This design was run with a modified .lib file in place of the original IHP SG13G2 PDK's. Gate delays, capacitances and power were changed (see the excerpt below), so these are not the results of the original IHP SG13G2. The PDK's .lef, .gds and wire RC files are unchanged.

### src/rtl/program_counter.sv
// program_counter: 32-bit instruction fetch address register.
// Counts up by PC_STEP every cycle after a synchronous active-high reset
// to RESET_VECTOR. Wraps silently modulo 2^32.
// Optional feature macro: PC_CTRL_EN adds stall/load control and a
// registered misaligned-target flag. Per-edge priority is
// rst > load > stall > increment.
module program_counter #(
  parameter logic [31:0] RESET_VECTOR = 32'h0000_0000,
  parameter logic [31:0] PC_STEP      = 32'd4
) (
  input  logic        clk,
  input  logic        rst,
`ifdef PC_CTRL_EN
  input  logic        stall,
  input  logic        load,
  input  logic [31:0] load_addr,
  output logic        misaligned,
`endif
  output logic [31:0] pc_out
);

  // Low two bits are forced to zero so pc_out stays word aligned even if a
  // parameter override is careless.
  localparam logic [31:0] RESET_ALIGNED = {RESET_VECTOR[31:2], 2'b00};
  localparam logic [31:0] STEP_ALIGNED  = {PC_STEP[31:2], 2'b00};

  logic [31:0] pc_next;

  // Next-address selection (reset handled in the register).
  always_comb begin
    pc_next = pc_out + STEP_ALIGNED;
`ifdef PC_CTRL_EN
    if (load) begin
      pc_next = {load_addr[31:2], 2'b00};
    end else if (stall) begin
      pc_next = pc_out;
    end
`endif
  end

  // Program counter register; reset overrides every other input.
  always_ff @(posedge clk) begin
    if (rst) begin
      pc_out <= RESET_ALIGNED;
    end else begin
      pc_out <= pc_next;
    end
  end

`ifdef PC_CTRL_EN
  // Misaligned flag tracks the low bits of the most recently accepted load.
  always_ff @(posedge clk) begin
    if (rst) begin
      misaligned <= 1'b0;
    end else if (load) begin
      misaligned <= |load_addr[1:0];
    end
  end
`endif

endmodule

### config.mk
export PLATFORM = ihp-sg13g2
export DESIGN_NAME = program_counter
export DESIGN_NICKNAME = d
export VERILOG_FILES = /design/src/rtl/program_counter.sv
export SDC_FILE = /design/constraint.sdc
export NUM_CORES = 1
export LEC_CHECK = 0
export BUFFER_PORTS_ARGS = -buffer_cell sg13g2_buf_2
export CORE_UTILIZATION = 35
export CTS_BUF_LIST = sg13g2_buf_16
export CTS_CLUSTER_DIAMETER = 120
export DETAILED_ROUTE_END_ITERATION = 6
export LIB_FILES = /design/modified/sg13g2_stdcell_typ_1p20V_25C.lib
export PLACE_DENSITY_LB_ADDON = 0.05
export SYNTH_ARGS = -nofsm -noshare
export SYNTH_HDL_FRONTEND = slang
export SYNTH_SLANG_ARGS = --single-unit
### constraint.sdc
create_clock -name clk -period 1.3 [get_ports clk]
set_input_delay 0.26 -clock clk [delete_from_list [all_inputs] [get_ports clk]]
set_output_delay 0.26 -clock clk [all_outputs]
set_load 0.1 [all_outputs]
### ihp-sg13g2_excerpts/config.mk
# From ihp-sg13g2/config.mk (excerpt)
# The design's config.mk overrides what is set with ?=.
export DONT_USE_CELLS += \
sg13g2_lgcp_1 \
sg13g2_sighold \
sg13g2_slgcp_1 \
sg13g2_dfrbp_2
export IO_PLACER_V ?= Metal2
export IO_PLACER_H ?= Metal3
export CORE_MARGIN ?= 17.5
export PLACE_DENSITY ?= 0.65
export MIN_ROUTING_LAYER    ?= Metal2
export MAX_ROUTING_LAYER    ?= Metal5
### ihp-sg13g2_excerpts/tech.lef
# From ihp-sg13g2/lef/sg13g2_tech.lef (excerpt)
LAYER Metal1
  TYPE ROUTING ;
  DIRECTION HORIZONTAL ;
  PITCH 0.42 ;
  WIDTH 0.16 ;
END Metal1
LAYER Metal2
  TYPE ROUTING ;
  DIRECTION VERTICAL ;
  PITCH 0.48 ;
  WIDTH 0.20 ;
END Metal2
LAYER Metal3
  TYPE ROUTING ;
  DIRECTION HORIZONTAL ;
  PITCH 0.42 ;
  WIDTH 0.20 ;
END Metal3
LAYER Metal4
  TYPE ROUTING ;
  DIRECTION VERTICAL ;
  PITCH 0.48 ;
  WIDTH 0.20 ;
END Metal4
LAYER Metal5
  TYPE ROUTING ;
  DIRECTION HORIZONTAL ;
  PITCH 0.42 ;
  WIDTH 0.20 ;
END Metal5
# From ihp-sg13g2/lef/sg13g2_stdcell.lef (excerpt)
SITE CoreSite
  CLASS CORE ;
  SIZE 0.48 BY 3.78 ;
END CoreSite
### ihp-sg13g2_excerpts/setRC.tcl
# From ihp-sg13g2/setRC.tcl (excerpt)
# Resistance in kohm and capacitance in pF, per um of wire. Final timing uses extracted values instead.
set_layer_rc -layer Metal2 -resistance 2.53519E-03 -capacitance 1.69121E-04
set_layer_rc -layer Metal3 -resistance 1.54329E-03 -capacitance 1.82832E-04
set_layer_rc -layer Metal4 -resistance 6.31424E-04 -capacitance 1.66454E-04
set_layer_rc -layer Metal5 -resistance 6.84051E-04 -capacitance 8.57431E-05
set_wire_rc -signal -resistance 2.07259E-03 -capacitance 1.73072E-04
set_wire_rc -clock -resistance 2.48603E-03 -capacitance 1.44812E-04
### ihp-sg13g2_excerpts/modified/cells.lib
/* modified .lib (not the original values) */
/* Excerpt of the modified library that the flow read. It holds, for a selection of cell families,
   the type with the most instances after synthesis (run 1). Some cells of the worst setup path
   after synthesis (run 1) are included. Delay tables are given for some arcs of that path, cut to
   the rows and columns near its slews and loads. Of an arc's conditions, only those that set its
   delay on the path are kept. Further tables are examples, with their first few index points only.
   Other cells, attributes and tables are omitted. */
/* /design/modified/sg13g2_stdcell_typ_1p20V_25C.lib (modified) */
library (sg13g2_stdcell_typ_1p20V_25C) {
  delay_model : table_lookup;
  capacitive_load_unit (1,pf);
  leakage_power_unit : "1pW";
  time_unit : "1ns";
  voltage_unit : "1V";
  nom_voltage : 1.2;
  power_lut_template (POWER_7x7ds1) {
    variable_1 : input_transition_time;
    variable_2 : total_output_net_capacitance;
  }
  lu_table_template (TIMING_DELAY_7x7ds1) {
    variable_1 : input_net_transition;
    variable_2 : total_output_net_capacitance;
  }
  power_lut_template (passive_POWER_7x1ds1) {
    variable_1 : input_transition_time;
  }
  cell (sg13g2_a21oi_1) {
    area : 9.072;
    cell_leakage_power : 48.0803;
    pin (Y) {
      direction : "output";
      function : "!((A1*A2)+B1)";
      max_capacitance : 0.3;
      timing () {
        related_pin : "A1";
        timing_sense : negative_unate;
        timing_type : combinational;
        cell_rise (TIMING_DELAY_7x7ds1) {
          index_1 ("0.0186, 0.0966, 0.174");
          index_2 ("0.001, 0.0234, 0.039");
          values ( \
            "0.0445647, 0.169768, 0.255299", \
            "0.0690154, 0.200604, 0.286538", \
            "0.0823998, 0.226529, 0.313557" \
          );
        }
      }
    }
    pin (A1) {
      direction : "input";
      capacitance : 0.00397837;
    }
    pin (A2) {
      direction : "input";
      capacitance : 0.00402533;
    }
    pin (B1) {
      direction : "input";
      capacitance : 0.00379934;
    }
  }
  cell (sg13g2_and4_1) {
    area : 14.5152;
    cell_leakage_power : 104.817;
    pin (X) {
      direction : "output";
      function : "(A*B*C*D)";
      max_capacitance : 0.3;
    }
    pin (A) {
      direction : "input";
      capacitance : 0.00331768;
    }
    pin (B) {
      direction : "input";
      capacitance : 0.00349411;
    }
    pin (C) {
      direction : "input";
      capacitance : 0.00348767;
    }
    pin (D) {
      direction : "input";
      capacitance : 0.00349881;
    }
  }
  cell (sg13g2_and4_2) {
    area : 16.3296;
    pin (X) {
      direction : "output";
      function : "(A*B*C*D)";
      max_capacitance : 0.6;
      timing () {
        related_pin : "B";
        timing_sense : positive_unate;
        timing_type : combinational;
        cell_rise (TIMING_DELAY_7x7ds1) {
          index_1 ("0.0966, 0.174, 0.3294, 0.6408");
          index_2 ("0.001, 0.0468, 0.078");
          values ( \
            "0.123272, 0.188907, 0.220418", \
            "0.140618, 0.206996, 0.238573", \
            "0.168765, 0.237201, 0.268943", \
            "0.211796, 0.284251, 0.316978" \
          );
        }
      }
    }
    pin (A) {
      direction : "input";
      capacitance : 0.00332314;
    }
    pin (B) {
      direction : "input";
      capacitance : 0.00348961;
    }
    pin (C) {
      direction : "input";
      capacitance : 0.00348655;
    }
    pin (D) {
      direction : "input";
      capacitance : 0.00349594;
    }
  }
  cell (sg13g2_buf_1) {
    area : 7.2576;
    cell_leakage_power : 77.2219;
    pin (X) {
      direction : "output";
      function : "A";
      max_capacitance : 0.3;
      timing () {
        related_pin : "A";
        timing_sense : positive_unate;
        timing_type : combinational;
        cell_rise (TIMING_DELAY_7x7ds1) {
          index_1 ("0.0186, 0.0966");
          index_2 ("0.001, 0.0234, 0.039");
          values ( \
            "0.0323056, 0.0749548, 0.103279", \
            "0.0539333, 0.0969982, 0.125369" \
          );
        }
      }
    }
    pin (A) {
      direction : "input";
      capacitance : 0.00208232;
    }
  }
  cell (sg13g2_dfrbpq_1) {
    area : 48.9888;
    cell_leakage_power : 413.518;
    pin (Q) {
      direction : "output";
      function : "IQ";
      max_capacitance : 0.3;
      timing () {
        related_pin : "CLK";
        timing_sense : non_unate;
        timing_type : rising_edge;
        cell_rise (TIMING_DELAY_7x7ds1) {
          index_1 ("0.0186, 0.0966, 0.174");
          index_2 ("0.108, 0.18, 0.3");
          values ( \
            "0.30571, 0.439159, 0.661471", \
            "0.331159, 0.464693, 0.68744", \
            "0.348237, 0.481717, 0.705396" \
          );
        }
      }
    }
    pin (CLK) {
      direction : "input";
      capacitance : 0.00390525;
      internal_power () {
        rise_power (passive_POWER_7x1ds1) {
          index_1 ("0.0186, 0.0966, 0.174");
          values ( \
            "0.0128143, 0.0123662, 0.0123968" \
          );
        }
      }
    }
    pin (D) {
      direction : "input";
      capacitance : 0.00200166;
    }
    pin (RESET_B) {
      direction : "input";
      capacitance : 0.00717219;
    }
    ff (IQ,IQN) {
      clear : "RESET_B'";
      clocked_on : "CLK";
      next_state : "D";
    }
  }
  cell (sg13g2_inv_1) {
    area : 5.4432;
    cell_leakage_power : 36.5419;
    pin (Y) {
      direction : "output";
      function : "!(A)";
      max_capacitance : 0.3;
      timing () {
        related_pin : "A";
        timing_sense : negative_unate;
        timing_type : combinational;
        cell_rise (TIMING_DELAY_7x7ds1) {
          index_1 ("0.0186, 0.0966, 0.174");
          index_2 ("0.001, 0.0234");
          values ( \
            "0.0215929, 0.0891417", \
            "0.0418251, 0.133748", \
            "0.0519323, 0.169082" \
          );
        }
      }
    }
    pin (A) {
      direction : "input";
      capacitance : 0.0030395;
    }
  }
  cell (sg13g2_mux2_1) {
    area : 18.144;
    cell_leakage_power : 115.779;
    pin (X) {
      direction : "output";
      function : "(!S*A0)+(S*A1)";
      max_capacitance : 0.3;
      timing () {
        related_pin : "S";
        timing_sense : negative_unate;
        timing_type : combinational;
        when : "(A0 * !A1)";
        cell_fall (TIMING_DELAY_7x7ds1) {
          index_1 ("0.0966, 0.174, 0.3294");
          index_2 ("0.001, 0.0234, 0.039");
          values ( \
            "0.125554, 0.173738, 0.2002", \
            "0.141084, 0.189182, 0.215752", \
            "0.163361, 0.211527, 0.238025" \
          );
        }
      }
    }
    pin (A0) {
      direction : "input";
      capacitance : 0.00392058;
    }
    pin (A1) {
      direction : "input";
      capacitance : 0.0040673;
    }
    pin (S) {
      direction : "input";
      capacitance : 0.00712094;
    }
  }
  cell (sg13g2_nand4_1) {
    area : 10.8864;
    cell_leakage_power : 72.3417;
    pin (Y) {
      direction : "output";
      function : "!(A*B*C*D)";
      max_capacitance : 0.3;
      timing () {
        related_pin : "D";
        timing_sense : negative_unate;
        timing_type : combinational;
        cell_fall (TIMING_DELAY_7x7ds1) {
          index_1 ("0.0186, 0.0966");
          index_2 ("0.001, 0.0234, 0.039");
          values ( \
            "0.0506033, 0.159143, 0.233898", \
            "0.0663643, 0.176891, 0.251866" \
          );
        }
      }
      internal_power () {
        related_pin : "D";
        rise_power (POWER_7x7ds1) {
          index_1 ("0.0186, 0.0966, 0.174");
          index_2 ("0.001, 0.0234, 0.039");
          values ( \
            "0.00295359, 0.00290614, 0.00290276", \
            "0.00269771, 0.00280086, 0.00273633", \
            "0.00272635, 0.00273043, 0.00276246" \
          );
        }
      }
    }
    pin (A) {
      direction : "input";
      capacitance : 0.00284232;
    }
    pin (B) {
      direction : "input";
      capacitance : 0.00298024;
    }
    pin (C) {
      direction : "input";
      capacitance : 0.00299878;
    }
    pin (D) {
      direction : "input";
      capacitance : 0.00296935;
    }
  }
  cell (sg13g2_nor2_1) {
    area : 7.2576;
    cell_leakage_power : 37.3156;
    pin (Y) {
      direction : "output";
      function : "!(A+B)";
      max_capacitance : 0.3;
      internal_power () {
        related_pin : "B";
        rise_power (POWER_7x7ds1) {
          index_1 ("0.0186, 0.0966");
          index_2 ("0.001, 0.0234");
          values ( \
            "0.00283408, 0.00336417", \
            "0.00272824, 0.0030428" \
          );
        }
      }
    }
    pin (A) {
      direction : "input";
      capacitance : 0.00319271;
    }
    pin (B) {
      direction : "input";
      capacitance : 0.00306501;
    }
  }
  cell (sg13g2_nor4_2) {
    area : 21.7728;
    pin (Y) {
      direction : "output";
      function : "!(A+B+C+D)";
      max_capacitance : 0.6;
      timing () {
        related_pin : "B";
        timing_sense : negative_unate;
        timing_type : combinational;
        cell_rise (TIMING_DELAY_7x7ds1) {
          index_1 ("0.0186, 0.0966, 0.174");
          index_2 ("0.001, 0.0468");
          values ( \
            "0.0829936, 0.297343", \
            "0.102782, 0.318168", \
            "0.115662, 0.334731" \
          );
        }
      }
    }
    pin (A) {
      direction : "input";
      capacitance : 0.00604682;
    }
    pin (B) {
      direction : "input";
      capacitance : 0.00600302;
    }
    pin (C) {
      direction : "input";
      capacitance : 0.00595566;
    }
    pin (D) {
      direction : "input";
      capacitance : 0.00581067;
    }
  }
  cell (sg13g2_o21ai_1) {
    area : 9.072;
    cell_leakage_power : 79.7832;
    pin (Y) {
      direction : "output";
      function : "!((A1+A2)*B1)";
      max_capacitance : 0.3;
      timing () {
        related_pin : "A1";
        timing_sense : negative_unate;
        timing_type : combinational;
        cell_rise (TIMING_DELAY_7x7ds1) {
          index_1 ("0.0186, 0.0966, 0.174");
          index_2 ("0.001, 0.0234, 0.039");
          values ( \
            "0.0715204, 0.239281, 0.354153", \
            "0.102023, 0.273954, 0.389129", \
            "0.121856, 0.303629, 0.419225" \
          );
        }
      }
    }
    pin (A1) {
      direction : "input";
      capacitance : 0.00448416;
    }
    pin (A2) {
      direction : "input";
      capacitance : 0.004443;
    }
    pin (B1) {
      direction : "input";
      capacitance : 0.00426881;
    }
  }
  cell (sg13g2_or4_1) {
    area : 14.5152;
    cell_leakage_power : 69.501;
    pin (X) {
      direction : "output";
      function : "(A+B+C+D)";
      max_capacitance : 0.3;
      timing () {
        related_pin : "A";
        timing_sense : positive_unate;
        timing_type : combinational;
        cell_rise (TIMING_DELAY_7x7ds1) {
          index_1 ("0.0186, 0.0966");
          index_2 ("0.001, 0.0234");
          values ( \
            "0.048636, 0.0987775", \
            "0.0796536, 0.129685" \
          );
        }
      }
    }
    pin (A) {
      direction : "input";
      capacitance : 0.00354535;
    }
    pin (B) {
      direction : "input";
      capacitance : 0.0034211;
    }
    pin (C) {
      direction : "input";
      capacitance : 0.00337621;
    }
    pin (D) {
      direction : "input";
      capacitance : 0.00326374;
    }
  }
  cell (sg13g2_tiehi) {
    area : 7.2576;
    cell_leakage_power : 21.4845;
    pin (L_HI) {
      direction : "output";
      function : "1";
    }
  }
  cell (sg13g2_xnor2_1) {
    area : 14.5152;
    cell_leakage_power : 153.866;
    pin (Y) {
      direction : "output";
      function : "!(A^B)";
      max_capacitance : 0.3;
      timing () {
        related_pin : "A";
        timing_sense : non_unate;
        timing_type : combinational;
        cell_rise (TIMING_DELAY_7x7ds1) {
          index_1 ("0.0186, 0.0966");
          index_2 ("0.001, 0.0234");
          values ( \
            "0.0348135, 0.119306", \
            "0.0524402, 0.139893" \
          );
        }
      }
    }
    pin (A) {
      direction : "input";
      capacitance : 0.00730833;
    }
    pin (B) {
      direction : "input";
      capacitance : 0.0066148;
    }
  }
}
# results with the modified .lib
# == Word level (Yosys, flattened, before mapping) ==
# Cells that the tools add are included.
# totals
ff_bits,32
inputBits,2
output_inout_bits,32
wordCells,2
# op_classes
n_addsub,1
# ops
op,count
32-bit by 3-bit adder with 32-bit output (second input constant),1

# == Longest topological paths before layout ==
# Gate-level depths: netlist (run 1).
# depth
word_depth,1
depth_mapped,7
depth_no_buf,4

# == Worst setup path after synthesis (run 1) ==
# Ideal clock, no wire load.
# synth_path
path_type,flip-flop to flip-flop
startpoint,reg pc_out[20]
endpoint,reg pc_out[31]
setup_time_ns,0.080
t_arrival_ns,0.931
required_ns,1.220
slack_ns,0.289
stages_incl_launch_ff,5
n_path_buf,0
synth_period_minus_slack_ns,1.011
cell_sequence,dfrbpq_1 > and4_2 > nand4_1 > nor4_2 > mux2_1
# synth_via
elab_chain_cells,1
# synth_rtl
element,line_no,rtl
"start, declared",19,output logic [31:0] pc_out
"start signal, assigned",46,pc_out <= pc_next;
32-bit by 3-bit adder with 32-bit output,31,pc_next = pc_out + STEP_ALIGNED;
# Every way passes these cells.
# A chain may end at the register's enable or synchronous reset.

# == Worst setup path after layout (run 1) ==
# layout_path
startpoint,reg pc_out[11]
endpoint,reg pc_out[30]
# The elaborated chain is that of the path after synthesis.

# == Cells and area after synthesis (run 1), for the excerpt's cell types ==
# synth_cell_usage
cell_type,count,total_area_um2
dfrbpq_1,30,1469.7
nor2_1,19,137.9
nand4_1,13,141.5
a21oi_1,12,108.9
o21ai_1,11,99.8
mux2_1,7,127.0
buf_1,6,43.5
xnor2_1,5,72.6
inv_1,5,27.2
and4_1,4,58.1
or4_1,4,58.1
nor4_2,3,65.3
and4_2,1,16.3
tiehi,1,7.3
types not in the excerpt (14),55,551.6
all cells,176,2984.7

# == Cell delays on the worst setup path before layout (run 1) ==
# Ideal clock, no wire load.
# synth_path_start
path_type,flip-flop to flip-flop
launch_clock_arrival_ns,0.0000
# synth_path_arcs
cell_type,pins,edges,input_transition_ns,fanout,output_load_pF,arc_delay_ns
dfrbpq_1,CLK to Q,rise to rise,0.0000,5,0.1150,0.3127
and4_2,B to X,rise to rise,0.3152,8,0.0242,0.2008
nand4_1,D to Y,rise to fall,0.0597,4,0.0184,0.1442
nor4_2,B to Y,fall to rise,0.1668,1,0.0072,0.1440
mux2_1,S to X,rise to fall,0.1034,1,0.0020,0.1291
# synth_capture
t_arrival_ns,0.9308
required_ns,1.2201
slack_ns,0.2893

# results with the modified .lib
==> results of run 1 <==
tightest hold or removal path, delay by kind of cell (launching register included):
family | cells | cell delay, ns
AO/OA/AOI/OAI | 1 | 0.04
flip-flops | 1 | 0.14
AND/OR/NAND/NOR | 1 | 0.03
final cells by class:
| cell class | instances | area (um^2) |
|---|---|---|
| Inverter | 5 | 27.22 |
| Clock inverter | 2 | 10.89 |
| Fill cell | 516 | 4474 |
| Sequential cell | 30 | 1470 |
| Clock buffer | 9 | 408.2 |
| Tie cell | 32 | 232.2 |
| Timing Repair Buffer | 39 | 339.3 |
| Multi-Input combinational cell | 127 | 1355 |
worst max path at each step:
| stage | start | to | slack [ns] | cells after the start |
|---|---|---|---|---|
| 2_1_floorplan | pc_out[20]$_SDFF_PP0_ | pc_out[31]$_SDFF_PP0_ | 0.29 | 4 |
| 3_3_place_gp | pc_out[11]$_SDFF_PP0_ | pc_out[31]$_SDFF_PP0_ | 0.28 | 4 |
| 3_5_place_dp | pc_out[11]$_SDFF_PP0_ | pc_out[30]$_SDFF_PP0_ | 0.28 | 4 |
| 4_1_cts | pc_out[11]$_SDFF_PP0_ | pc_out[30]$_SDFF_PP0_ | 0.28 | 4 |
| 5_1_grt | pc_out[11]$_SDFF_PP0_ | pc_out[30]$_SDFF_PP0_ | 0.21 | 4 |
| 6_report | pc_out[11]$_SDFF_PP0_ | pc_out[30]$_SDFF_PP0_ | 0.29 | 4 |
Yosys cell counts:
master / number / area, um^2
or3_2: 1 / 14.52
and4_2: 1 / 16.33
buf_8: 1 / 23.59
xor2_1: 5 / 72.58
tielo: 1 / 7.258
nand2_1: 11 / 79.83
nor2_1: 19 / 137.9
xnor2_1: 5 / 72.58
and3_1: 1 / 12.70
buf_1: 6 / 43.55
nor2b_1: 7 / 63.50
nor3_1: 4 / 36.29
and2_1: 4 / 36.29
buf_2: 4 / 36.29
nand3_1: 10 / 90.72
o21ai_1: 11 / 99.79
nand4_1: 13 / 141.5
a21oi_1: 12 / 108.9
or3_1: 4 / 50.80
and4_1: 4 / 58.06
nand3b_1: 1 / 12.70
dfrbpq_1: 30 / 1470
buf_4: 1 / 14.52
inv_1: 5 / 27.22
tiehi: 1 / 7.258
nor4_2: 3 / 65.32
or4_1: 4 / 58.06
mux2_1: 7 / 127.0
kinds of logic (layout without fill, tap and decap cells):
| kind of cell | Yosys count | after routing | share of synthesized area [%] |
|---|---|---|---|
| AO/OA/AOI/OAI | 23 | 23 | 6.991 |
| XOR/XNOR | 10 | 10 | 4.863 |
| buffers and inverters | 17 | 55 | 4.863 |
| flip-flops | 30 | 30 | 49.24 |
| multiplexers | 7 | 7 | 4.255 |
| other | 2 | 32 | 0.4863 |
| AND/OR/NAND/NOR | 87 | 87 | 29.30 |
where the power goes:
group / internal, uW / switching (uW) / total (uW)
clock network: 1530 / 373 / 1910
registers: 1470 / 8.37 / 1470
logic: 18.0 / 68.0 / 86.0
total: 3020 / 450 / 3470
per-stage QoR:
step                worst slack, ns  hold slack [ns]
finish                       0.2894           0.2332
floorplan                    0.2893           0.3809
global route                 0.2147           0.2411
detailed placement           0.2831           0.2319
CTS                          0.2766           0.2347
global placement             0.2850           0.2240
routing by layer:
layer   part of all wire (%)  GRT usage (%)
Metal3                    43          7.945
Metal5                     0              0
Metal4                   1.3              0
Metal2                    55          12.83
==> reports/qor.txt, run 1 <==
Status: finished, final reports clean
Well Taps: 0
Clk buf depth: 2
Initial antenna violation count: 0
Warnings from Yosys: 1
Critical path launch point type: flip-flop
Flop-to-flop setup slack: 0.29 ns
Seq cells post-synth: 30
Worst path cell trace: and4_1 > nand4_1 > nor4_2 > mux2_1
Netlist Area Pre-Place: 2985 um^2
Routability cong.: 0.4912
# Max-Cap Violations: 0
Slew Limit Headroom: 89.09%
Die area: 16220 um^2
Fin cells: 244
Most frequent cells in the layout: buf_2 (31), dfrbpq_1 (30), tiehi (30), nor2_1 (19), nand4_1 (13)
Metal4 Wirelength: 72 um
Die height: 127.3 um
Rows: 24
Vias per cell: 5.484
RR Startpoint: pc_out[11]$_SDFF_PP0_
Clock Latency Late Sink: 0.10 ns
Crit Path Class: flip-flop to flip-flop
Worst-Margin Slew: 0.2735 ns
Detail Route Antenna Nets: 0
Metal2 layer wirelength in the final routing: 3051 um
Clock-pin slew on the worst setup and hold paths: 0.01 ns
Layout cell share with drive strength beyond 1: 18.44%
Yosys cell types: 28
Worst path bufs/invs: 0
Register name with the most flops: pc_out
Worst R2R Path Depth: 4
Worst Path Max Fanout: 8
Initial Util: 35.89%
Final core utilization: 46.20%
Min Tclk post-route: 1.011 ns
Max-fanout violation count: 0
Layout area overhead: 28.75%
Sequential area share after synthesis: 49.24%
Final WL: 5518 um
Largest net degree at the start of global routing: 9
Largest registers: pc_out: 30 flops
Cells after synthesis: 176
CP peak stage delay: 0.26 ns
Endpoint class of the critical path: flip-flop
Commonest non-fill, non-tap cell in the layout: buf_2
Cts hold-fix bufs: 0
Die X: 127.3 um
GRT Total Usage: 5.050%
CTS tree: built
Metal3 wire len: 2394 um
Postcts setup bufs: 0
Hold EP: pc_out[16]$_SDFF_PP0_
Input/output buffers: 31
RSZ-0062 raised after global routing: no
Core area: 8317 um^2
TNS Setup: 0 ns
Clock root buffer: buf_16
Grt ovf: 0
Ports: 34
Detailed Route Iter0 Violations: 42
Crit path DAT: 1.03 ns
Reg2reg end: pc_out[30]$_SDFF_PP0_
# resized after CTS: 0
Finish-stage setup viols: 0
CP max stage cell: nand4_1
Num CTS Buffers: 9
HP Class: flip-flop to flip-flop
Hold Path Cell Cnt: 2
DP HPWL: 4163 um
DP Cell Count: 233
Cell area after layout: 3843 um^2
Slew Limit Fails: 0
Pwr/cell area: 902.7 nW/um^2
Final Hold Fails: 0
DP Area: 3424 um^2
Vias: 1338
Worst Skew: 0.002823 ns
DRC: 0
Worst vdd ir: 7.234 mV
Diodes inserted: 0
Largest register FFs: 30
Vias in the first global route: 1375
First-pass GRT wire length: 8704 um
Routed len/inst: 22.61 um
Fmax: 989.6 MHz
CTS H-tree depth: 3
Layout Nets: 246
Crit-path leading delay family: simple AND/OR/NAND/NOR gates
Leakage: 0.1258 uW
Hold_sp: pc_out[16]$_SDFF_PP0_
Syn avg cell area: 16.96 um^2
Tcrit/Tclk final: 77.74%
Total power draw: 3469 uW
CP Data Required Time: 1.32 ns
CTS Sinks: 30
DR pass1 iterations: 4
Note: power is estimated with default switching activity, not from simulation.
==> run 2, diff against run 1 <==
==> constraint.sdc (replaced) <==
create_clock -name clk -period 1 [get_ports clk]
set_input_delay 0.2 -clock clk [delete_from_list [all_inputs] [get_ports clk]]
set_output_delay 0.2 -clock clk [all_outputs]
set_load 0.1 [all_outputs]
# results with the modified .lib
==> run 2 against run 1 <==
Net effect:
- non-clock buffer count increased by 7
- wire length shrank 2.4%
- count of clock-buffer cells in the layout unchanged
- utilization increased by 1.0 points
- die area unchanged
- worst hold slack worse by 0.024 ns
- sequential power is 31% higher
- flip-flop and latch count did not move
- cell count rose by 4.5%
- sequential share of layout area is 0.58 points lower
- total power increased by 31%
- critical path depth rose by 1
- critical path type unchanged
- largest cell class unchanged
==> reports/qor.txt, run 2 (synthesis gave the netlist of run 1 again) <==
Vias per cell: 5.310 (was 5.484)
Vias: 1354 (was 1338)
Worst Path Max Fanout: 7 (was 8)
Reg2reg end: pc_out[22]$_SDFF_PP0_ (was pc_out[30]$_SDFF_PP0_)
Clock Latency Late Sink: 0.10 ns (about the same)
Rows: 24 (unchanged)
Input/output buffers: 31 (unchanged)
Largest register FFs: 30 (unchanged)
DP Area: 3485 um^2 (was 3424 um^2)
Max-fanout violation count: 0 (unchanged)
DP HPWL: 4173 um (was 4163 um)
Clk buf depth: 2 (unchanged)
Flop-to-flop setup slack: 0.13 ns (was 0.29 ns)
DRC: 0 (unchanged)
DR pass1 iterations: 4 (unchanged)
Pre-CTS setup slack: 0.1213 ns (was 0.2831 ns)
Hold_sp: rst (was pc_out[16]$_SDFF_PP0_)
Hold Path Cell Cnt: 2 (unchanged)
CTS Sinks: 30 (unchanged)
# resized after CTS: 0 (unchanged)
Worst R2R Path Depth: 5 (was 4)
Vias in the first global route: 1473 (was 1375)
Largest net degree at the start of global routing: 9 (unchanged)
Grt ovf: 0 (unchanged)
Final WS setup: 0.1341 ns (was 0.2894 ns)
CTS tree: built (unchanged)
Diodes inserted: 0 (unchanged)
Metal2 layer wirelength in the final routing: 3024 um (was 3051 um)
Initial antenna violation count: 0 (unchanged)
Slew Limit Headroom: 91.59% (was 89.09%)
Hold EP: pc_out[11]$_SDFF_PP0_ (was pc_out[16]$_SDFF_PP0_)
Min Tclk post-route: 0.8659 ns (was 1.011 ns)
Finish-stage setup viols: 0 (unchanged)
Endpoint class of the critical path: flip-flop (unchanged)
CP Launch Point: pc_out[3]$_SDFF_PP0_ (was pc_out[11]$_SDFF_PP0_)
Metal4 Wirelength: 37 um (was 72 um)
Register name with the most flops: pc_out (unchanged)
Metal3 wire len: 2325 um (was 2394 um)
Well Taps: 0 (unchanged)
Layout Nets: 253 (was 246)
HP Class: input port to flip-flop (was flip-flop to flip-flop)
Detailed Route Iter0 Violations: 36 (was 42)
Final core utilization: 47.21% (was 46.20%)
Num CTS Buffers: 9 (unchanged)
CP Data Required Time: 1.01 ns (was 1.32 ns)
Worst vdd ir: 11.06 mV (was 7.234 mV)
Routed len/inst: 21.12 um (was 22.61 um)
RR Startpoint: pc_out[3]$_SDFF_PP0_ (was pc_out[11]$_SDFF_PP0_)
Layout area overhead: 31.55% (was 28.75%)
Cts hold-fix bufs: 0 (unchanged)
Postcts setup bufs: 0 (unchanged)
CTS H-tree depth: 3 (unchanged)
First-pass GRT wire length: 8964 um (was 8704 um)
Die X: 127.3 um (unchanged)
Critical path launch point type: flip-flop (unchanged)
RSZ-0062 raised after global routing: no (unchanged)
TNS Setup: 0 ns (unchanged)
Commonest non-fill, non-tap cell in the layout: buf_2 (unchanged)
Routability cong.: 0.4922 (was 0.4912)
Initial Util: 35.89% (unchanged)
Leakage: 0.1235 uW (was 0.1258 uW)
Clock root buffer: buf_16 (unchanged)
Top layer in use: Metal4 (unchanged)
Largest registers: pc_out: 30 flops (unchanged)
Status: finished, final reports clean (unchanged)
Crit Path Class: flip-flop to flip-flop (unchanged)
Worst-Margin Slew: 0.2109 ns (was 0.2735 ns)
Die height: 127.3 um (unchanged)
Ports: 34 (unchanged)
Most frequent cells in the layout: buf_2 (32), tiehi (30), dfrbpq_1 (25), nor2_1 (19), buf_1 (14) (was buf_2 (31), dfrbpq_1 (30), tiehi (30), nor2_1 (19), nand4_1 (13))
Worst Skew: 0.002119 ns (was 0.002823 ns)
Die area: 16220 um^2 (unchanged)
Clock-pin slew on the worst setup and hold paths: 0.01 ns (about the same)
GRT Total Usage: 5.133% (was 5.050%)
Slew Limit Fails: 0 (unchanged)
# Max-Cap Violations: 0 (unchanged)
Layout cell share with drive strength beyond 1: 20.00% (was 18.44%)
Fmax: 1155 MHz (was 989.6 MHz)
Tcrit/Tclk final: 86.59% (was 77.74%)
Final WL: 5386 um (was 5518 um)
Crit path DAT: 0.88 ns (was 1.03 ns)
Fillers: 523 (was 516)
Pwr/cell area: 1156 nW/um^2 (was 902.7 nW/um^2)
Detail Route Antenna Nets: 0 (unchanged)
Core area: 8317 um^2 (unchanged)
Cell area after layout: 3926 um^2 (was 3843 um^2)
Final Hold Fails: 0 (unchanged)
## run 2: cell count changes in the layout (fill, tap and decap cells not counted)
| cell | previous run | this run |
|---|---|---|
| inv_1 | 7 | 11 |
| dfrbpq_2 | 0 | 5 |
| dfrbpq_1 | 30 | 25 |
| buf_2 | 31 | 32 |
| buf_1 | 8 | 14 |
## run 2: worst max-delay path: stages, from the launching register on
cell	delay [ns]
dfrbpq_1	0.16
and4_1	0.17
nand3_1	0.12
buf_1	0.12
or3_2	0.14
a21oi_1	0.07
## run 2: metal layers
layer | up-vias | GRT usage (%)
Metal1 | 767 | -
Metal2 | 581 | 13.71
Metal3 | 6 | 7.565
Metal4 | 0 | 0
Metal5 | - | 0
## run 2: final cells by class
| type | instances | area, um^2 | share of cell area [%] |
|---|---|---|---|
| sequential | 30 | 1479 | 37.66 |
| multi-input combinational | 127 | 1355 | 34.52 |
| clock buffer | 9 | 408.2 | 10.40 |
| timing repair buffer | 46 | 391.9 | 9.982 |
| tie | 32 | 232.2 | 5.915 |
| clock inverter | 6 | 32.66 | 0.8318 |
| inverter | 5 | 27.22 | 0.6932 |
## run 2: worst max path at each step
stage | endpoint | slack [ns]
global placement | pc_out[25]$_SDFF_PP0_ | 0.16
finish | pc_out[22]$_SDFF_PP0_ | 0.13
CTS | pc_out[22]$_SDFF_PP0_ | 0.12
global route | pc_out[21]$_SDFF_PP0_ | 0.06
floorplan | pc_out[31]$_SDFF_PP0_ | 0.008
detailed placement | pc_out[22]$_SDFF_PP0_ | 0.12
## run 2: power breakdown
group	internal, uW	switching (uW)
Clock	2010	500
Sequential	1910	9.72
Combinational	24.4	88.3
Total	3940	598
## run 2: per-stage QoR
| stage | std cells | hold slack, ns | total power [uW] |
|---|---|---|---|
| floorplan | 206 | 0.3498 | 2017 |
| global placement | 240 | 0.2210 | 2036 |
| detailed placement | 240 | 0.2321 | 2037 |
| CTS | 255 | 0.2052 | 4580 |
| global route | 255 | 0.2067 | 4657 |
| finish | 255 | 0.2094 | 4539 |
==> run 3, diff against run 2 <==
--- a/config.mk
+++ b/config.mk
@@ -5,7 +5,9 @@
 export SDC_FILE = /design/constraint.sdc
 export NUM_CORES = 1
 export LEC_CHECK = 0
+export ABC_AREA = 1
 export BUFFER_PORTS_ARGS = -buffer_cell sg13g2_buf_2
+export CORE_ASPECT_RATIO = 1.2
 export CORE_UTILIZATION = 35
 export CTS_BUF_LIST = sg13g2_buf_16
 export CTS_CLUSTER_DIAMETER = 120
# results with the modified .lib
==> run 3 against run 2 <==
Net effect:
- the flow now finishes with violations (negative setup slack)
- synthesized cell count shrank 12%
- combinational power grew 7%
- sequential share of layout area shrank 2.9 points
- synthesized area shrank 15%
- via count grew 8.3%
- total power grew 0.50%
- non-clock buffer count grew 84
- clock power is essentially flat
- highest routed layer unchanged
==> reports/qor.txt, run 3 <==
Status: finished with violations (was finished, final reports clean)
Failing checks: negative setup slack
Vias in the first global route: 1393 (was 1473)
Fmax: 770.7 MHz (was 1155 MHz)
Largest registers: pc_out: 30 flops (unchanged)
Clock root buffer: buf_16 (unchanged)
Xor and xnor area share after synthesis: 0.5702% (was 4.863%)
Metal3 wire len: 2109 um (was 2325 um)
Detailed Route Iter0 Violations: 88 (was 36)
CP Data Required Time: 1.01 ns (about the same)
Pwr/cell area: 1072 nW/um^2 (was 1156 nW/um^2)
CTS tree: built (unchanged)
Slew Limit Headroom: 93.35% (was 91.59%)
Vias per cell: 4.497 (was 5.310)
Warnings from Yosys: 1 (unchanged)
Sequential area share after synthesis: 57.73% (was 49.24%)
Final WL: 5707 um (was 5386 um)
Vias: 1466 (was 1354)
Top FF cell, synth: dfrbpq_1 (unchanged)
Hold_sp: pc_out[2]$_SDFF_PP0_ (was rst)
Final Hold Fails: 0 (unchanged)
Commonest non-fill, non-tap cell in the layout: buf_1 (was buf_2)
Crit path DAT: 1.31 ns (was 0.88 ns)
Multiplexer share of the synthesized area: 0% (was 4.255%)
Flop-to-flop setup slack: -0.30 ns (was 0.13 ns)
Largest family of logic cells by synthesized area: simple AND/OR/NAND/NOR gates (unchanged)
Cell area after layout: 4255 um^2 (was 3926 um^2)
Well Taps: 0 (unchanged)
HP Class: flip-flop to flip-flop (was input port to flip-flop)
Fillers: 393 (was 523)
Netlist Area Pre-Place: 2546 um^2 (was 2985 um^2)
Largest register FFs: 30 (unchanged)
Area of the multi-input gates: 959.8 um^2 (was 1355 um^2)
Die height: 128.4 um (was 127.3 um)
Rows: 24 (unchanged)
Clk buf depth: 2 (unchanged)
Die X: 112.9 um (was 127.3 um)
DP HPWL: 3800 um (was 4173 um)
Top post-synthesis cells by area: dfrbpq_1 (58%), nand2_1 (5.7%), nand4_1 (5.1%), nor2_1 (4.6%), inv_1 (4.1%) (was dfrbpq_1 (49%), nand4_1 (4.7%), nor2_1 (4.6%), mux2_1 (4.3%), a21oi_1 (3.6%))
Worst-Margin Slew: 0.1666 ns (was 0.2109 ns)
GRT Total Usage: 5.483% (was 5.133%)
CTS Sinks: 30 (unchanged)
Hold_ws: 0.2329 ns (was 0.2094 ns)
Cells after synthesis: 155 (was 176)
Largest net degree at the start of global routing: 9 (unchanged)
Worst Path Max Fanout: 3 (was 7)
Crit Path Class: flip-flop to flip-flop (unchanged)
Worst path cell trace: buf_2 > nand2_2 > nor2_2 > nand4_1 > nor2_2 > nand4_1 > buf_4 > nor2_2 > nand4_1 > buf_1 > buf_1 > buf_1 > buf_1 > buf_1 > buf_1 > buf_1 > buf_1 > buf_1 > buf_1 > buf_1 > buf_2 > a21oi_2 (was and4_1 > nand3_1 > buf_1 > or3_2 > a21oi_1)
Simple-Gate Fraction of Synth Area: 30.36% (was 29.30%)
Diodes inserted: 0 (unchanged)
Worst Skew: 0.003237 ns (was 0.002119 ns)
Clock Latency Late Sink: 0.10 ns (about the same)
Register name with the most flops: pc_out (unchanged)
Worst vdd ir: 7.278 mV (was 11.06 mV)
Metal2 layer wirelength in the final routing: 3398 um (was 3024 um)
Metal4 Wirelength: 199 um (was 37 um)
Leakage: 0.09227 uW (was 0.1235 uW)
Initial antenna violation count: 0 (unchanged)
Synth top cells by count: dfrbpq_1 (30), nand2_1 (20), inv_1 (19) (was dfrbpq_1 (30), nor2_1 (19), nand4_1 (13))
Core area: 7011 um^2 (was 8317 um^2)
Cts hold-fix bufs: 0 (unchanged)
Most frequent cell on the critical path: buf_1
Input/output buffers: 31 (unchanged)
Tcrit/Tclk final: 129.7% (was 86.59%)
CP max stage cell: dfrbpq_2 (was and4_1)
Critical path launch point type: flip-flop (unchanged)
Layout area overhead: 67.14% (was 31.55%)
Post-synthesis compound-gate area fraction: 4.989% (was 6.991%)
Yosys cell types: 20 (was 28)
Finish-stage setup viols: 18 (was 0)
Max-fanout violation count: 0 (unchanged)
Leading area contributor after synthesis: dfrbpq_1 (unchanged)
Routed len/inst: 17.51 um (was 21.12 um)
Synth top area share: 57.73% (was 49.24%)
Worst R2R Path Depth: 22 (was 5)
Reg2reg end: pc_out[16]$_SDFF_PP0_ (was pc_out[22]$_SDFF_PP0_)
Most frequent cells in the layout: buf_1 (89), buf_2 (40), tiehi (30), inv_1 (25), dfrbpq_1 (24) (was buf_2 (32), tiehi (30), dfrbpq_1 (25), nor2_1 (19), buf_1 (14))
Syn avg cell area: 16.42 um^2 (was 16.96 um^2)
Endpoint class of the critical path: flip-flop (unchanged)
Final WS setup: -0.2974 ns (was 0.1341 ns)
First-pass GRT wire length: 8280 um (was 8964 um)
Ports: 34 (unchanged)
Layout cell share with drive strength beyond 1: 25.15% (was 20.00%)
Routability cong.: 0.4713 (was 0.4922)
Seq cells post-synth: 30 (unchanged)
Storage cell area: 1481 um^2 (was 1479 um^2)
DRC: 0 (unchanged)
Grt ovf: 0 (unchanged)
TNS Setup: -3.375 ns (was 0 ns)
CTS H-tree depth: 3 (unchanged)
Min Tclk post-route: 1.297 ns (was 0.8659 ns)
Detail Route Antenna Nets: 0 (unchanged)
Clock-pin slew on the worst setup and hold paths: 0.01 ns (about the same)
Slew Limit Fails: 0 (unchanged)
Most common cell in the synthesized netlist: dfrbpq_1 (unchanged)
# Max-Cap Violations: 0 (unchanged)
Hold Path Cell Cnt: 2 (unchanged)
Num CTS Buffers: 9 (unchanged)
Initial Util: 36.31% (was 35.89%)
Hold EP: pc_out[2]$_SDFF_PP0_ (was pc_out[11]$_SDFF_PP0_)
DP Area: 3311 um^2 (was 3485 um^2)
DR pass1 iterations: 4 (unchanged)
RSZ-0062 raised after global routing: yes (was no)
CP peak stage delay: 0.12 ns (was 0.17 ns)
RR Startpoint: pc_out[3]$_SDFF_PP0_ (unchanged)
Die area: 14490 um^2 (was 16220 um^2)
Layout Nets: 323 (was 253)
run 3: cell types whose count changed after synthesis, sizes merged, moves of 5 or more:
cell,delta
a21oi,-5
nand2b,+6
buf,-7
inv,+15
and3,+6
mux2,-7
or3,-5
nand3,-8
xnor2,-5
nand2,+9
and4,-5
run 3: where the power goes:
| part | total [uW] | internal (uW) | switching [uW] |
|---|---|---|---|
| clock network | 2530 | 2010 | 518 |
| registers | 1910 | 1910 | 3.08 |
| logic | 121 | 29.4 | 91.3 |
run 3: repair_timing:
| action | CTS | global route |
|---|---|---|
| setup buffers | 17 | 88 |
| gates resized for setup | 2 | 17 |
| endpoints found under the setup margin | 11 | 16 |
| pin swaps | 2 | 10 |
run 3: worst max path at each step:
stage	to	cells past startpoint	start	slack, ns
after floorplan	pc_out[30]$_SDFF_PP0_	16	pc_out[3]$_SDFF_PP0_	-0.39
after global placement	pc_out[30]$_SDFF_PP0_	16	pc_out[4]$_SDFF_PP0_	-0.23
after detailed placement	pc_out[30]$_SDFF_PP0_	16	pc_out[4]$_SDFF_PP0_	-0.23
after CTS	pc_out[30]$_SDFF_PP0_	16	pc_out[3]$_SDFF_PP0_	-0.24
after global routing	pc_out[15]$_SDFF_PP0_	22	pc_out[4]$_SDFF_PP0_	-0.43
final	pc_out[16]$_SDFF_PP0_	22	pc_out[3]$_SDFF_PP0_	-0.30
run 3: stage by stage:
step / setup WS, ns / instances / util (%) / power [uW]
2_1_floorplan: -0.3856 / 185 / - / 2004
3_3_place_gp: -0.2330 / 250 / 47.23 / 2026
3_5_place_dp: -0.2349 / 250 / 47.23 / 2028
4_1_cts: -0.2357 / 283 / 55.43 / 4588
5_1_grt: -0.4337 / 326 / 60.69 / 4663
6_report: -0.2974 / 326 / 60.69 / 4562
run 3: layout make-up:
| class | count | share of cell area, % |
|---|---|---|
| clock inverters | 7 | 0.8955 |
| tie cells | 32 | 5.458 |
| repair buffers | 130 | 24.05 |
| clock buffers | 9 | 9.595 |
| multi-input cells | 98 | 22.56 |
| flip-flops and latches | 30 | 34.80 |
| inverters | 20 | 2.644 |
run 3: cell families (layout without fill, tap and decap cells):
group | count (synthesis) | count (layout)
AND/OR/NAND/NOR | 83 | 83
flip-flops | 30 | 30
buffers and inverters | 25 | 166
AO/OA/AOI/OAI | 14 | 14
other | 2 | 32
XOR/XNOR | 1 | 1
run 3: critical path, delay by kind of cell, from the launching register on:
kind	cells	cell delay, ns
AO/OA/AOI/OAI	1	0.06
buffers and inverters	14	0.62
flip-flops	1	0.12
AND/OR/NAND/NOR	7	0.41
run 3: metal layers:
metal / track usage (%) / up-vias / part of all wire (%)
Metal5: 0 / - / 0
Metal4: 0 / 0 / 3.5
Metal3: 7.788 / 31 / 37
Metal2: 15.07 / 605 / 60
Metal1: - / 830 / -
